**config.mk**
```make
export PLATFORM = asap7
export DESIGN_NAME = uart_tx_serializer
export DESIGN_NICKNAME = d
export VERILOG_FILES = /design/src/rtl/uart_pkg.sv /design/src/rtl/uart_tx_bit_timer.sv /design/src/rtl/uart_tx_serializer.sv
export SDC_FILE = /design/constraint.sdc
export NUM_CORES = 1
export LEC_CHECK = 0
export ABC_CLOCK_PERIOD_IN_PS = 947
export BUFFER_PORTS_ARGS = -buffer_cell BUFx2_ASAP7_75t_R
export CORE_MARGIN = 1
export CORE_UTILIZATION = 40
export CORNER = WC
export CTS_BUF_LIST = BUFx2_ASAP7_75t_R
export DETAILED_ROUTE_END_ITERATION = 10
export PLACE_DENSITY = 0.59
export SYNTH_ARGS = -nofsm -noshare
export SYNTH_HDL_FRONTEND = slang
export SYNTH_HIERARCHICAL = 1
export SYNTH_MINIMUM_KEEP_SIZE = 0
export SYNTH_SLANG_ARGS = --single-unit
export TNS_END_PERCENT = 50
```
**constraint.sdc**
```tcl
# times in ps, capacitances in fF
create_clock -name clk -period 947 [get_ports clk]
set_input_delay 47.35 -clock clk [delete_from_list [all_inputs] [get_ports clk]]
set_output_delay 47.35 -clock clk [all_outputs]
set_load 2 [all_outputs]
```
**src/rtl/uart_pkg.sv**
```systemverilog
// Shared UART definitions used by both the TX serializer and the RX path.
// Holds the frame FSM state encoding, the parity-type constants and the
// default payload/prescale widths so both directions agree on framing.
package uart_pkg;

  // Default frame geometry
  localparam int DATA_WIDTH_DEF = 8;
  localparam int PRESCALE_W_DEF = 6;

  // PAR_TYP input encodings
  localparam logic PAR_EVEN = 1'b0;
  localparam logic PAR_ODD  = 1'b1;

  // Frame FSM: IDLE -> START -> DATA -> (PARITY) -> STOP -> IDLE
  typedef enum logic [2:0] {
    ST_IDLE   = 3'd0,
    ST_START  = 3'd1,
    ST_DATA   = 3'd2,
    ST_PARITY = 3'd3,
    ST_STOP   = 3'd4
  } tx_state_e;

endpackage

```
**src/rtl/uart_tx_bit_timer.sv**
```systemverilog
// Bit timer for the UART transmitter.
// Counts clk cycles within a serial bit (edge_cnt 0..P-1) and data bit
// positions within the payload (bit_cnt 0..DATA_WIDTH-1).
// Ports:
//   clk, rst        clock / asynchronous active-high reset
//   active          frame in progress (FSM not IDLE); counters held at 0 otherwise
//   data_phase      FSM is in DATA; bit_cnt held at 0 otherwise
//   prescale        latched cycles-per-bit; 0 selects 2**PRESCALE_W
//   bit_tick        current cycle is the last cycle of the current serial bit
//   last_bit        bit_cnt points at the final payload bit
//   bit_nxt         value bit_cnt takes after this edge (lets the top register TX_OUT)
//   final_edge_nxt  the next cycle is the last cycle of a serial bit
import uart_pkg::*;

module uart_tx_bit_timer #(
  parameter int DATA_WIDTH = DATA_WIDTH_DEF,
  parameter int PRESCALE_W = PRESCALE_W_DEF,
  localparam int BIT_W     = (DATA_WIDTH > 1) ? $clog2(DATA_WIDTH) : 1
) (
  input  logic                  clk,
  input  logic                  rst,
  input  logic                  active,
  input  logic                  data_phase,
  input  logic [PRESCALE_W-1:0] prescale,
  output logic                  bit_tick,
  output logic                  last_bit,
  output logic [BIT_W-1:0]      bit_nxt,
  output logic                  final_edge_nxt
);

  logic [PRESCALE_W-1:0] edge_cnt;
  logic [PRESCALE_W-1:0] edge_nxt;
  logic [PRESCALE_W-1:0] p_last;
  logic [BIT_W-1:0]      bit_cnt;

  // prescale=0 wraps to all-ones here, giving a full 2**PRESCALE_W period.
  assign p_last   = prescale - PRESCALE_W'(1);
  assign bit_tick = active && (edge_cnt == p_last);
  assign last_bit = (bit_cnt == BIT_W'(DATA_WIDTH - 1));

  always_comb begin
    edge_nxt = '0;
    bit_nxt  = '0;
    if (active) begin
      edge_nxt = bit_tick ? '0 : edge_cnt + PRESCALE_W'(1);
    end
    if (data_phase) begin
      if (bit_tick) begin
        bit_nxt = last_bit ? '0 : bit_cnt + BIT_W'(1);
      end else begin
        bit_nxt = bit_cnt;
      end
    end
  end

  assign final_edge_nxt = (edge_nxt == p_last);

  always_ff @(posedge clk or posedge rst) begin
    if (rst) begin
      edge_cnt <= '0;
      bit_cnt  <= '0;
    end else begin
      edge_cnt <= edge_nxt;
      bit_cnt  <= bit_nxt;
    end
  end

endmodule

```
**src/rtl/uart_tx_serializer.sv**
```systemverilog
// UART transmitter running on the oversampled clock shared with the RX path.
// Accepts one byte per DATA_VALID handshake while idle and sends
// start bit, data LSB first, optional parity and one stop bit, each held for
// `prescale` clk cycles (0 means 2**PRESCALE_W).
// Ports:
//   clk         oversampled clock
//   rst         asynchronous active-high reset; abandons any frame in flight
//   P_DATA      payload, sampled only in the accepting cycle
//   DATA_VALID  request; accepted when the FSM is idle
//   PAR_EN      insert a parity bit after the data
//   PAR_TYP     0 even parity, 1 odd parity
//   prescale    clk cycles per serial bit
//   TX_OUT      serial line, idles high (registered)
//   busy        frame in progress (registered)
//   frame_done  one-cycle pulse in the last stop-bit cycle (registered)
import uart_pkg::*;

module uart_tx_serializer #(
  parameter int DATA_WIDTH = DATA_WIDTH_DEF,
  parameter int PRESCALE_W = PRESCALE_W_DEF,
  localparam int BIT_W     = (DATA_WIDTH > 1) ? $clog2(DATA_WIDTH) : 1
) (
  input  logic                  clk,
  input  logic                  rst,
  input  logic [DATA_WIDTH-1:0] P_DATA,
  input  logic                  DATA_VALID,
  input  logic                  PAR_EN,
  input  logic                  PAR_TYP,
  input  logic [PRESCALE_W-1:0] prescale,
  output logic                  TX_OUT,
  output logic                  busy,
  output logic                  frame_done
);

  tx_state_e state_q;
  tx_state_e state_nxt;

  logic [DATA_WIDTH-1:0] data_r;
  logic                  par_en_r;
  logic                  par_typ_r;
  logic [PRESCALE_W-1:0] prescale_r;

  logic                  accept;
  logic                  bit_tick;
  logic                  last_bit;
  logic [BIT_W-1:0]      bit_nxt;
  logic                  final_edge_nxt;

  logic                  tx_nxt;
  logic                  tx_q;
  logic                  busy_q;
  logic                  done_q;

  function automatic logic parity_bit(input logic [DATA_WIDTH-1:0] d,
                                      input logic typ);
    return (typ == PAR_EVEN) ? ^d : ~^d;
  endfunction

  assign accept = (state_q == ST_IDLE) && DATA_VALID;

  uart_tx_bit_timer #(
    .DATA_WIDTH (DATA_WIDTH),
    .PRESCALE_W (PRESCALE_W)
  ) u_timer (
    .clk            (clk),
    .rst            (rst),
    .active         (state_q != ST_IDLE),
    .data_phase     (state_q == ST_DATA),
    .prescale       (prescale_r),
    .bit_tick       (bit_tick),
    .last_bit       (last_bit),
    .bit_nxt        (bit_nxt),
    .final_edge_nxt (final_edge_nxt)
  );

  always_ff @(posedge clk or posedge rst) begin
    if (rst) begin
      state_q <= ST_IDLE;
    end else begin
      state_q <= state_nxt;
    end
  end

  always_comb begin
    state_nxt = state_q;
    case (state_q)
      ST_IDLE:   if (DATA_VALID) state_nxt = ST_START;
      ST_START:  if (bit_tick) state_nxt = ST_DATA;
      ST_DATA:   if (bit_tick && last_bit) state_nxt = par_en_r ? ST_PARITY : ST_STOP;
      ST_PARITY: if (bit_tick) state_nxt = ST_STOP;
      ST_STOP:   if (bit_tick) state_nxt = ST_IDLE;
      default:   state_nxt = ST_IDLE;
    endcase
  end

  // The line level is derived from where the FSM will be after this edge,
  // so TX_OUT can be a plain register yet change in the same cycle as state.
  always_comb begin
    tx_nxt = 1'b1;
    case (state_nxt)
      ST_START:  tx_nxt = 1'b0;
      ST_DATA:   tx_nxt = data_r[bit_nxt];
      ST_PARITY: tx_nxt = parity_bit(data_r, par_typ_r);
      default:   tx_nxt = 1'b1;
    endcase
  end

  // Frame configuration is frozen at acceptance; later input changes are ignored.
  always_ff @(posedge clk or posedge rst) begin
    if (rst) begin
      par_en_r   <= 1'b0;
      par_typ_r  <= PAR_EVEN;
      prescale_r <= '0;
    end else if (accept) begin
      par_en_r   <= PAR_EN;
      par_typ_r  <= PAR_TYP;
      prescale_r <= prescale;
    end
  end

  always_ff @(posedge clk) begin
    if (accept) begin
      data_r <= P_DATA;
    end
  end

  always_ff @(posedge clk or posedge rst) begin
    if (rst) begin
      tx_q   <= 1'b1;
      busy_q <= 1'b0;
      done_q <= 1'b0;
    end else begin
      tx_q   <= tx_nxt;
      busy_q <= (state_nxt != ST_IDLE);
      done_q <= (state_nxt == ST_STOP) && final_edge_nxt;
    end
  end

  assign TX_OUT     = tx_q;
  assign busy       = busy_q;
  assign frame_done = done_q;

endmodule

```
== Word-level counts from Yosys, hierarchy flattened ==
Cells that the tools add are included.
Widths: inputs -> output; s select.

* Add/sub/neg operators: 3
* Multipliers: 0
* Div/mod/pow operators: 0
* Magnitude comparators: 1
* Eq/ne operators: 11
* Shift-type cells: 0
* Multiplexer cells: 16
* Bitwise operators: 0
* Reduce and logical (&&, ||, !) cells: 9

{| class="wikitable"
|+ Operator list
! operator !! number
|-
| $mux 3 || 9
|-
| $pmux 3 s5 || 1
|-
| $eq 3x2->1 const B || 4
|-
| $eq 6x6->1 || 2
|-
| $mux 6 || 2
|-
| $eq 3x3->1 const B || 3
|-
| $reduce_xnor 8->1 || 1
|-
| $reduce_xor 8->1 || 1
|-
| $add 6x1->6 const B || 1
|-
| $eq 3x1->1 const B || 2
|-
| $reduce_bool 3->1 || 2
|-
| $sub 6x1->6 const B || 1
|-
| $logic_and 1x1->1 || 4
|-
| $lt 3x4->1 const B || 1
|-
| $add 3x1->3 const B || 1
|-
| $bmux 1 s3 || 1
|-
| $logic_not 3->1 || 1
|-
| $pmux 1 s3 || 1
|-
| $mux 1 || 2
|}

* Flip-flop bits (word level): 31
* Bits in latches: 0
* RAM bits: 0
* Bits in read-only memories: 0
* Output and inout bits: 3
* Memories kept: 0

== Longest topological paths before layout ==
Gate-level depths: netlist of the first run.

* Depth in word-level cells: 8
* Depth in mapped cells: 15
* Gate-level depth less buffers: 12

== Hierarchy ==
The synthesis of the first run kept the hierarchy.

{| class="wikitable"
|+ By module, submodules not included
! module !! instances !! cells each !! area each (µm²) !! sequential area each (µm²)
|-
| uart_tx_serializer || 1 || 119 || 16.650 || 7.640
|-
| uart_tx_bit_timer || 1 || 95 || 13.078 || 3.412
|}

== Worst setup path after synthesis of the first run ==
No wires, ideal clock.

* Path type: reg2reg
* Start point: register prescale_r[0]
* End point: register tx_q (netlist: TX_OUT)
* Setup time: 15.4 ps
* Arrival time: 612.8 ps
* Required time: 931.6 ps
* Slack: 318.8 ps
* Stages on the path, launching flop included: 16
* Buffers on the path: 3
* Period minus slack after synthesis: 628.2 ps
* Cell sequence: DFFASRHQNx1 > INVx1 > BUFx6f > OR4x2 > XNOR2x1 > XNOR2x1 > AND4x2 > BUFx12f > AND3x1 > OA21x2 > BUFx3 > NAND2x1 > OA211x2 > OAI21x1 > AND4x1 > AOI211x1

* Longest elaborated chain between the ends: 8

{| class="wikitable"
|+ RTL lines
! item !! line !! RTL
|-
| start: declaration || uart_tx_serializer.sv:41 || <nowiki>logic [PRESCALE_W-1:0] prescale_r;</nowiki>
|-
| start signal: assignment || uart_tx_serializer.sv:117 || <nowiki>prescale_r <= prescale;</nowiki>
|-
| $sub 6x1->6 || uart_tx_bit_timer.sv:37 || <nowiki>assign p_last = prescale - PRESCALE_W'(1);</nowiki>
|-
| $eq 6x6->1 || uart_tx_bit_timer.sv:38 || <nowiki>assign bit_tick = active && (edge_cnt == p_last);</nowiki>
|-
| $logic_and 1x1->1 || uart_tx_bit_timer.sv:38 ||
|-
| net bit_tick || uart_tx_serializer.sv:44 || <nowiki>logic bit_tick;</nowiki>
|-
| $mux 3 || uart_tx_bit_timer.sv:48 || <nowiki>if (bit_tick) begin</nowiki>
|-
| $mux 3 || uart_tx_bit_timer.sv:47 || <nowiki>if (data_phase) begin</nowiki>
|-
| net bit_nxt[1] || uart_tx_serializer.sv:46 || <nowiki>logic [BIT_W-1:0] bit_nxt;</nowiki>
|-
| $bmux 1 s3 || uart_tx_serializer.sv:102 || <nowiki>ST_DATA: tx_nxt = data_r[bit_nxt];</nowiki>
|-
| $mux 1 (not written as such) || uart_tx_serializer.sv:102 ||
|-
| $pmux 1 s3 || uart_tx_serializer.sv:100 || <nowiki>case (state_nxt)</nowiki>
|-
| net tx_nxt || uart_tx_serializer.sv:49 || <nowiki>logic tx_nxt;</nowiki>
|-
| end signal: assignment || uart_tx_serializer.sv:133 || <nowiki>tx_q <= tx_nxt;</nowiki>
|-
| end: declaration || uart_tx_serializer.sv:50 || <nowiki>logic tx_q;</nowiki>
|}

The timed path passes the listed nets, and every way through them passes these cells. The select of a mux whose other input is x is not followed.
A chain may end at the register's enable or synchronous reset.

== Worst setup path in the final report of the first run ==
Ends and elaborated chain as after synthesis.

==> results.sh, run 1 <==
export IMPL_status="finished clean"
export IMPL_setup_viol=0
export IMPL_cts_root_buffer="BUFx2"
export IMPL_finalCritPeriodShare_pct=69.3
export IMPL_antenna_left=0
export IMPL_vias_per_cell=5.67
export IMPL_post_route_min_period_ps=656
export IMPL_cts_sinks=31
export IMPL_max_cap_violations=0
export IMPL_hold_violations=0
export IMPL_ys_types=38
export IMPL_ios=22
export IMPL_drv_slew=0
export IMPL_synth_area_per_cell_um2=0.139
export IMPL_worst_path_max_delay_cell="AND4x2"
export IMPL_hold_class="in -> reg"
export IMPL_setup_tns_ps=0
export IMPL_die_height_um=10.6
export IMPL_grt_pass1_vias=1718
export IMPL_syn_inst=214
export IMPL_worstPathCellList="INVx1 > OR4x2 > XNOR2x1 > XNOR2x1 > AND4x2 > AND3x1 > OA21x2 > NAND2x1 > OA211x2 > OAI21x1 > AND4x1 > AOI211x1"
export IMPL_dpl_hpwl_um=356
export IMPL_syn_area_um2=29.7
export IMPL_yosys_most_used_dff="DFFASRHQNx1"
export IMPL_port_buffers=21
export IMPL_top_layer="M5"
export IMPL_cts_tree="done"
export IMPL_final_area_um2=34.1
export IMPL_max_freq_ghz=1.52
export IMPL_synth_seq_cells=31
export IMPL_grt_start_max_net_pins=15
export IMPL_p_leak_nw=330
export IMPL_cts_setup_buffers=0
export IMPL_critPathBufInv=1
export IMPL_async_flop_share_pct=74.2
export IMPL_clock_latency_ps=77
export IMPL_drt_wl_total_um=456
export IMPL_dieArea_um2=113
export IMPL_rsz0062_at_grt="false"
export IMPL_overflow=0
export IMPL_area_growth_synth_to_final_pct=14.8
export IMPL_core_area_um2=71.9
export IMPL_m2Wirelength_um=208
export IMPL_vias=1848
export IMPL_htreeDepth=2
export IMPL_rows=31
export IMPL_clockBufferDepth=2
export IMPL_clk_pin_slew_ps=52
export IMPL_synth_top_area_share_pct=29.3
export IMPL_crit_family="simple AND/OR/NAND/NOR gates"
export IMPL_synth_area_leader_cell="DFFASRHQNx1"
export IMPL_antennaDiodeCount=0
export IMPL_skew_ps=8.61
export IMPL_yosysWarnings=33
export IMPL_drt_first_pass_iters=3
export IMPL_initial_core_util_pct=41.4
export IMPL_slew_headroom_pct=38.6
export IMPL_drive_gt1_share_pct=36.7
export IMPL_dr_wl_m3_um=203
export IMPL_yosys_top_cells_area="DFFASRHQNx1 (29%), DFFHQNx1 (7.8%), XNOR2x1 (6.5%)"
export IMPL_crit_arrival_ps=729
export IMPL_post_cts_resized=0
export IMPL_powerDensity_nw_per_um2=5790
export IMPL_hold_slack_ps=11.4
export IMPL_required_ps=1020
export IMPL_worst_pin_slew_ps=196
export IMPL_finalNetCount=282
export IMPL_start_kind="flip-flop"
export IMPL_wl_m4_um=31
export IMPL_crit_top_cell="XNOR2x1"
export IMPL_cts_buffers_inserted=5
export IMPL_slowest_delay_ps=96
export IMPL_wl_per_cell_um=1.40
export IMPL_track_usage_pct=5.50
export IMPL_grt_pass1_wl_um=797
export IMPL_path_max_fanout=12
export IMPL_place_area_um2=33.0
export IMPL_finalPower_w=0.000197
export IMPL_die_w_um=10.6
export IMPL_cp_end_kind="flip-flop"
export IMPL_crit_type="reg -> reg"
export IMPL_peakVddDrop_mv=1.11
export IMPL_synth_seq_area_share_pct=37.2
export IMPL_place_congestion=0.543
export IMPL_drt_iter0_drc=40
export IMPL_drc=0
layout by cell type (no fill, tap or decap), types with 2 or more instances in the layout:
master,netlist,final
OR3x1,6,6
AOI211x1,2,2
AOI21x1,2,2
XNOR2x2,12,12
AO32x1,2,2
NOR3x1,2,2
AO21x1,13,13
AND2x2,9,9
OR4x1,2,2
INVx1,30,30
XOR2x2,5,5
OAI21x1,5,5
DFFASRHQNx1,23,23
DFFHQNx1,8,8
INVx2,1,2
INVx3,0,2
BUFx2,1,33
OR2x2,9,9
AND4x1,3,3
NAND2x1,13,13
AND3x1,10,10
OA21x2,11,11
NOR2x1,9,9
TIEHIx1,2,23
XNOR2x1,11,11
OA211x2,7,7
cells in the mapped netlist, types with 5 or more instances:
master        n
AO21x1       13
AND3x1       10
AND2x2        9
XOR2x2        5
INVx1        30
OA211x2       7
OA21x2       11
NOR2x1        9
XNOR2x2      12
DFFASRHQNx1  23
OR3x1         6
OAI21x1       5
OR2x2         9
XNOR2x1      11
DFFHQNx1      8
NAND2x1      13
worst paths after layout:
check	start	to	slack [ps]	cells past startpoint
setup / recovery	prescale_r[0]	TX_OUT	291	12
hold / removal	P_DATA[0]	data_r[0]	11	3
setup reg to reg	prescale_r[0]	TX_OUT	291	12
hold reg to reg	data_r[0]	data_r[0]	105	2
max in group asynchronous	rst	TX_OUT	816	3
min in group asynchronous	rst	u_timer/bit_cnt[2]	18	3
per-stage QoR:
step / worst slack, ps / utilization [%] / cells
floorplan: 319 / - / 235
global placement: 304 / 46.0 / 311
detailed placement: 296 / 46.0 / 311
CTS: 289 / 47.5 / 326
global route: 260 / 47.5 / 326
finish: 291 / 47.5 / 326
cell type report:
type | count | area (µm²)
clock buffer | 5 | 0.365
clock inverter | 3 | 0.204
fill | 383 | 37.7
inverter | 31 | 1.37
multi-input combinational | 143 | 16.3
sequential | 31 | 11.1
tap | 62 | 1.81
tie | 23 | 1.01
timing repair buffer | 28 | 2.04
tightest hold or removal path: cells and delay by family:
kind	cells	cell delay (ps)
compound gates	1	25
buf+inv	1	23
simple gates	1	22
what timing repair did:
action                                  4_1_cts  5_1_grt
hold buffers                                  7        0
hold endpoints to repair                     15        0
endpoints found under the setup margin        0        0
sequential cells by signal, indices dropped and copies added (netlist names):
signal	count
data_r	8
prescale_r	6
u_timer/edge_cnt	6
state_q	3
u_timer/bit_cnt	3
TX_OUT	1
busy	1
frame_done	1
par_en_r	1
par_typ_r	1
power breakdown:
part           switching, W  internal, W
clock             0.0000112   0.00000517
sequential        0.0000132    0.0000483
combinational     0.0000507    0.0000686
total             0.0000751     0.000122
cell families (layout without fill, tap and decap cells):
family | Yosys count | count (layout) | synth area share, %
other | 2 | 23 | 0.294
buffers and inverters | 38 | 67 | 7.80
and+or+nand+nor | 71 | 71 | 23.0
xor gates and xnor gates | 29 | 29 | 16.2
AOI/OAI and AO/OA | 43 | 43 | 15.5
DFF | 31 | 31 | 37.2
routing by layer:
| metal | up-vias | global-route usage (%) |
|---|---|---|
| M7 | - | 0 |
| M1 | 753 | - |
| M5 | 0 | 1.36 |
| M3 | 71 | 9.91 |
| M4 | 12 | 2.21 |
| M6 | 0 | 0 |
| M2 | 1012 | 13.5 |
No activity file was read; power rests on OpenSTA's default activity.
==> run 2: changes to the inputs <==
--- a/config.mk
+++ b/config.mk
@@ -5,14 +5,14 @@
 export SDC_FILE = /design/constraint.sdc
 export NUM_CORES = 1
 export LEC_CHECK = 0
-export ABC_CLOCK_PERIOD_IN_PS = 947
+export ABC_CLOCK_PERIOD_IN_PS = 561
 export BUFFER_PORTS_ARGS = -buffer_cell BUFx2_ASAP7_75t_R
 export CORE_MARGIN = 1
 export CORE_UTILIZATION = 40
 export CORNER = WC
 export CTS_BUF_LIST = BUFx2_ASAP7_75t_R
 export DETAILED_ROUTE_END_ITERATION = 10
-export PLACE_DENSITY = 0.59
+export PLACE_DENSITY = 0.62
 export SYNTH_ARGS = -nofsm -noshare
 export SYNTH_HDL_FRONTEND = slang
 export SYNTH_HIERARCHICAL = 1
==> constraint.sdc (replaced) <==
# times in ps, capacitances in fF
create_clock -name clk -period 561 [get_ports clk]
set_input_delay 28.05 -clock clk [delete_from_list [all_inputs] [get_ports clk]]
set_output_delay 28.05 -clock clk [all_outputs]
set_load 2 [all_outputs]
==> run 2 against run 1 <==
Effect of this change:
- the flow now finishes with violations (negative setup slack)
- register-to-register slack worse by 320 ps
- non-clock buffer count is 47 higher
- global-route usage is 0.50 points higher
- clock power is 75% higher
- critical endpoint unchanged
- largest cell class unchanged
==> results.sh, run 2 (synthesis results as in run 1) <==
export IMPL_status="finished with violations"
export IMPL_violations="negative setup slack"
export IMPL_worst_pin_slew_ps=191
export IMPL_cts_sinks=31
export IMPL_top_layer="M5"
export IMPL_hold_violations=0
export IMPL_drv_slew=0
export IMPL_antennaDiodeCount=0
export IMPL_endpoint="TX_OUT"
export IMPL_peakVddDrop_mv=1.85
export IMPL_dp_slack_ps=-39.5
export IMPL_setup_viol=1
export IMPL_dr_wl_m3_um=245
export IMPL_overflow=0
export IMPL_required_ps=634
export IMPL_skew_ps=6.92
export IMPL_max_freq_ghz=1.68
export IMPL_drive_gt1_share_pct=47.1
export IMPL_rsz0062_at_grt="true"
export IMPL_track_usage_pct=6.00
export IMPL_top_regs="data_r (8), prescale_r (6), u_timer/edge_cnt (6)"
export IMPL_clk_pin_slew_ps=51
export IMPL_m2Wirelength_um=210
export IMPL_whs_path_depth=3
export IMPL_layout_commonest_cell="BUFx2"
export IMPL_critPathLaunch="prescale_r[1]"
export IMPL_hold_class="in -> reg"
export IMPL_crit_type="reg -> reg"
export IMPL_rows=31
export IMPL_antenna_left=0
export IMPL_port_buffers=21
export IMPL_finalPower_w=0.000358
export IMPL_die_w_um=10.6
export IMPL_cts_buffers_inserted=5
export IMPL_r2r_cells=12
export IMPL_cts_root_buffer="BUFx2"
export IMPL_ios=22
export IMPL_place_congestion=0.542
export IMPL_max_cap_violations=0
export IMPL_finalNetCount=330
export IMPL_finalCritPeriodShare_pct=106
export IMPL_grt_pass1_wl_um=865
export IMPL_dieArea_um2=113
export IMPL_wl_per_cell_um=1.36
export IMPL_wl_m4_um=36
export IMPL_htreeDepth=2
export IMPL_area_growth_synth_to_final_pct=27.1
export IMPL_regToRegSetupSlack_ps=-34
export IMPL_grt_pass1_vias=1922
export IMPL_setup_tns_ps=-33.7
export IMPL_grt_start_max_net_pins=15
export IMPL_fill_cells=407
export IMPL_vias_per_cell=5.54
export IMPL_regMostFlops="data_r"
export IMPL_core_area_um2=71.9
export IMPL_vias=2071
export IMPL_die_height_um=10.6
export IMPL_drc=0
export IMPL_cp_end_kind="flip-flop"
export IMPL_largest_register_ffs=8
export IMPL_reg2reg_from="prescale_r[1]"
export IMPL_drt_wl_total_um=509
export IMPL_post_route_min_period_ps=595
export IMPL_worst_slack_ps=-33.7
export IMPL_mostFrequentLayoutCells="BUFx2 (79), INVx1 (28), DFFASRHQNx1 (23), TIEHIx1 (23)"
export IMPL_initial_core_util_pct=41.4
export IMPL_path_max_fanout=6
export IMPL_drt_first_pass_iters=2
export IMPL_cts_tree="done"
export IMPL_r2r_end="TX_OUT"
export IMPL_clock_latency_ps=78
export IMPL_crit_arrival_ps=668
export IMPL_p_leak_nw=392
export IMPL_dpl_hpwl_um=389
export IMPL_slew_headroom_pct=40.4
export IMPL_powerDensity_nw_per_um2=9480
export IMPL_drt_iter0_drc=18
export IMPL_start_kind="flip-flop"
export IMPL_clockBufferDepth=2
## run 2: cell count changes in the layout (fill, tap and decap cells not counted)
cell    delta
BUFx2     +46
BUFx6f     +1
INVx1      -2
INVx2      +2
INVx3      -1
INVx5      +1
OA21x2     +1
## run 2: worst max-delay path, cell delays in order, from the launching register on
cell	delay (ps)
DFFASRHQNx1	96
INVx2	26
OR4x2	76
XNOR2x1	32
XNOR2x1	37
AND4x2	69
AND3x1	45
OA21x2	49
NAND2x1	16
OA211x2	56
OAI21x1	19
AND4x1	49
AOI211x1	17
## run 2: worst min path at each step
| stage | from | slack, ps | end |
|---|---|---|---|
| 3_3_place_gp | P_DATA[6] | 66 | data_r[6] |
| 4_1_cts | PAR_EN | 0.2 | par_en_r |
| 2_1_floorplan | rst | 30 | u_timer/bit_cnt[0] |
| 6_report | DATA_VALID | 11 | data_r[0] |
| 3_5_place_dp | P_DATA[6] | 67 | data_r[6] |
| 5_1_grt | DATA_VALID | 4 | data_r[4] |
## run 2: layer usage
metal	vias to the layer above	global-route usage (%)
M4	15	1.60
M5	0	2.42
M6	0	0
M2	1134	13.8
M3	73	11.6
M1	849	-
M7	-	0
## run 2: cell type report
class / instances / area [µm²] / area share [%]
Clock buffer: 5 / 0.365 / 0.965
Clock inverter: 3 / 0.233 / 0.618
Inverter: 31 / 1.40 / 3.71
Multi-Input combinational cell: 144 / 16.4 / 43.3
Sequential cell: 31 / 11.1 / 29.3
Tap cell: 62 / 1.81 / 4.79
Tie cell: 23 / 1.01 / 2.66
Timing Repair Buffer: 75 / 5.54 / 14.7
## run 2: report_power, final
part            total, W  internal [W]  switching (W)
logic           0.000231      0.000132      0.0000984
registers      0.0000984     0.0000815      0.0000168
clock network  0.0000287    0.00000909      0.0000196
## run 2: per-stage QoR
step	instance area, µm²	cells	hold WS, ps	utilization (%)
3_5_place_dp	34.9	337	66.9	48.6
5_1_grt	37.8	374	3.65	52.6
4_1_cts	37.6	372	0.216	52.4
6_report	37.8	374	11.2	52.6
2_1_floorplan	30.7	235	29.6	-
3_3_place_gp	34.9	337	66.4	48.6
## run 2: repair_timing
item,CTS,global route
hold buffers,22,2
cloned,1,0
pin swaps,1,1
gates resized for setup,3,0
setup buffers,4,0
endpoints found under the hold margin,38,7
endpoints found under the setup margin,3,2
==> run 3: changes to the inputs <==
--- a/config.mk
+++ b/config.mk
@@ -15,7 +15,5 @@
 export PLACE_DENSITY = 0.62
 export SYNTH_ARGS = -nofsm -noshare
 export SYNTH_HDL_FRONTEND = slang
-export SYNTH_HIERARCHICAL = 1
-export SYNTH_MINIMUM_KEEP_SIZE = 0
 export SYNTH_SLANG_ARGS = --single-unit
 export TNS_END_PERCENT = 50
==> run 3 against run 2 <==
Effect of this change:
- the flow still finishes with violations (negative setup slack)
- global-route usage shrank 0.25 points
- synthesized cell count decreased by 2.3%
- worst setup slack worse by 29 ps
- critical path depth decreased by 2
- register-to-register slack got worse by 29 ps
- via count rose by 0.87%
- critical path type unchanged
- critical endpoint unchanged
==> results.sh, run 3 <==
export IMPL_status="finished with violations"
export IMPL_violations="negative setup slack"
export IMPL_drt_iter0_drc=17
export IMPL_grtUsagem3_pct=10.8
export IMPL_worst_slack_ps=-62.5
export IMPL_cts_buffers_inserted=5
export IMPL_hold_class="in -> reg"
export IMPL_overflow=0
export IMPL_async_flop_share_pct=74.2
export IMPL_largest_register_ffs=8
export IMPL_multi_input_area_um2=15.9
export IMPL_cts_root_buffer="BUFx2"
export IMPL_powerDensity_nw_per_um2=1940
export IMPL_rsz0062_at_grt="true"
export IMPL_drt_wl_total_um=486
export IMPL_wl_per_cell_um=1.34
export IMPL_dp_slack_ps=-53.0
export IMPL_p_leak_nw=499
export IMPL_setup_viol=5
export IMPL_m4_usage_pct=2.24
export IMPL_synth_area_per_cell_um2=0.139
export IMPL_antennaDiodeCount=0
export IMPL_peakVddDrop_mv=0.714
export IMPL_grt_busiest_layer="M2"
export IMPL_ys_types=28
export IMPL_fill_cells=367
export IMPL_synthTopCellsByCount="DFFASRHQNx1 (23), AND3x1 (22), XNOR2x2 (22)"
export IMPL_finalCritPeriodShare_pct=111
export IMPL_vias=2089
export IMPL_dpl_hpwl_um=371
export IMPL_port_buffers=21
export IMPL_skew_ps=7.09
export IMPL_initial_core_util_pct=41.0
export IMPL_die_height_um=10.5
export IMPL_synth_area_leader_cell="DFFASRHQNx1"
export IMPL_drv_slew=0
export IMPL_yosys_top_cells_area="DFFASRHQNx1 (30%), XNOR2x2 (12%), DFFHQNx1 (8.0%)"
export IMPL_antenna_left=0
export IMPL_start_kind="flip-flop"
export IMPL_track_usage_pct=5.75
export IMPL_grt_pass1_wl_um=823
export IMPL_syn_inst=209
export IMPL_synth_most_common_cell="DFFASRHQNx1"
export IMPL_worst_pin_slew_ps=184
export IMPL_grt_pass1_vias=1888
export IMPL_slew_headroom_pct=42.5
export IMPL_finalNetCount=320
export IMPL_rows=31
export IMPL_hold_slack_ps=5.57
export IMPL_post_route_min_period_ps=624
export IMPL_m2Wirelength_um=211
export IMPL_placed_cells=330
export IMPL_synth_top_area_share_pct=30.0
export IMPL_drt_first_pass_iters=2
export IMPL_place_congestion=0.516
export IMPL_clock_latency_ps=75
export IMPL_hold_violations=0
export IMPL_syn_area_um2=29.1
export IMPL_ios=22
export IMPL_layout_commonest_cell="BUFx2"
export IMPL_ff_latch_area_um2=11.1
export IMPL_die_w_um=10.5
export IMPL_crit_type="reg -> reg"
export IMPL_layoutNonFillerInstCount=364
export IMPL_crit_arrival_ps=693
export IMPL_area_growth_synth_to_final_pct=27.5
export IMPL_cp_end_kind="flip-flop"
export IMPL_yosys_most_used_dff="DFFASRHQNx1"
export IMPL_max_freq_ghz=1.60
export IMPL_mostFrequentLayoutCells="BUFx2 (77), DFFASRHQNx1 (23), TIEHIx1 (23)"
export IMPL_core_area_um2=71.0
export IMPL_clockBufferDepth=2
export IMPL_dieArea_um2=111
export IMPL_synth_seq_area_share_pct=38.0
export IMPL_grt_start_max_net_pins=18
export IMPL_htreeDepth=2
export IMPL_cts_tree="done"
export IMPL_grt_use_m2_pct=13.3
export IMPL_required_ps=631
export IMPL_regMostFlops="data_r"
export IMPL_path_max_fanout=5
export IMPL_max_cap_violations=0
export IMPL_synth_seq_cells=31
export IMPL_dr_wl_m3_um=222
export IMPL_cts_sinks=31
export IMPL_top_regs="data_r (8), prescale_r (6), u_timer.edge_cnt (6)"
export IMPL_clk_pin_slew_ps=48
export IMPL_yosysWarnings=1
export IMPL_drive_gt1_share_pct=46.7
export IMPL_vias_per_cell=5.74
export IMPL_drc=0
export IMPL_wl_m4_um=38
[run 3: changes by cell type in the layout (fill, tap and decap cells not counted), moves of 5 or more]
cell,previous run,this run
AND3x1,10,22
XNOR2x1,11,0
OA211x2,7,1
XNOR2x2,12,22
AND2x2,9,4
BUFx3,0,6
INVx1,28,21
[run 3: through the flow]
step	setup TNS, ps	util, %	power, W	area (µm²)
floorplan	-184	-	0.0000422	30.1
global placement	-135	48.6	0.0000442	34.5
detailed placement	-158	48.6	0.0000442	34.5
CTS	-183	51.5	0.0000719	36.6
global route	-323	52.2	0.0000744	37.1
finish	-197	52.2	0.0000718	37.1
[run 3: final cells by class]
cell class	count	area share, %
Tie cell	23	2.71
Clock buffer	6	1.18
Clock inverter	2	0.315
Tap cell	62	4.88
Inverter	21	2.48
Timing Repair Buffer	78	15.8
Multi-Input combinational cell	141	42.9
Sequential cell	31	29.8
[run 3: critical path, stage by stage, from the launching register on]
cell	delay, ps
DFFASRHQNx1	119
AND4x1	57
XNOR2x2	58
XNOR2x2	40
OR4x1	70
BUFx3	41
OR3x1	52
XOR2x2	56
AOI21x1	15
OA31x2	50
OR4x1	57
[run 3: cells by family after synthesis]
logic type,count (synthesis),share of synthesized area (%)
and+or+nand+nor,81,26.9
DFF,31,38.0
xor gates and xnor gates,28,15.4
AOI/OAI and AO/OA,32,12.1
buffers and inverters,36,7.42
other,1,0.150
[run 3: worst paths after layout]
path / slack (ps) / to / startpoint / cells after the start
max: -63 / TX_OUT / prescale_r[3] / 10
min: 6 / data_r[5] / DATA_VALID / 3
max reg2reg: -63 / TX_OUT / prescale_r[3] / 10
min reg2reg: 104 / data_r[7] / data_r[7] / 2
max in group asynchronous: 417 / u_timer.bit_cnt[0] / rst / 5
min in group asynchronous: 15 / state_q[0] / rst / 4
[run 3: power breakdown]
group           total (W)  switching (W)  internal, W
logic          0.00000609     0.00000261   0.00000307
registers       0.0000390              0    0.0000389
clock network   0.0000268      0.0000176   0.00000920
total           0.0000718      0.0000202    0.0000512
[run 3: repair_timing]
action                                 CTS  global route
gates resized for setup                  5             0
pin swaps                                2             1
setup endpoints to repair                5             7
setup buffers                            1             0
hold buffers                            18             7
endpoints found under the hold margin   22             7
[run 3: per-layer routing]
metal / up-vias / part of all wire (%)
M1: 856 / -
M2: 1133 / 43
M3: 89 / 46
M4: 11 / 7.8
M5: 0 / 2.9
M6: 0 / 0
M7: - / 0
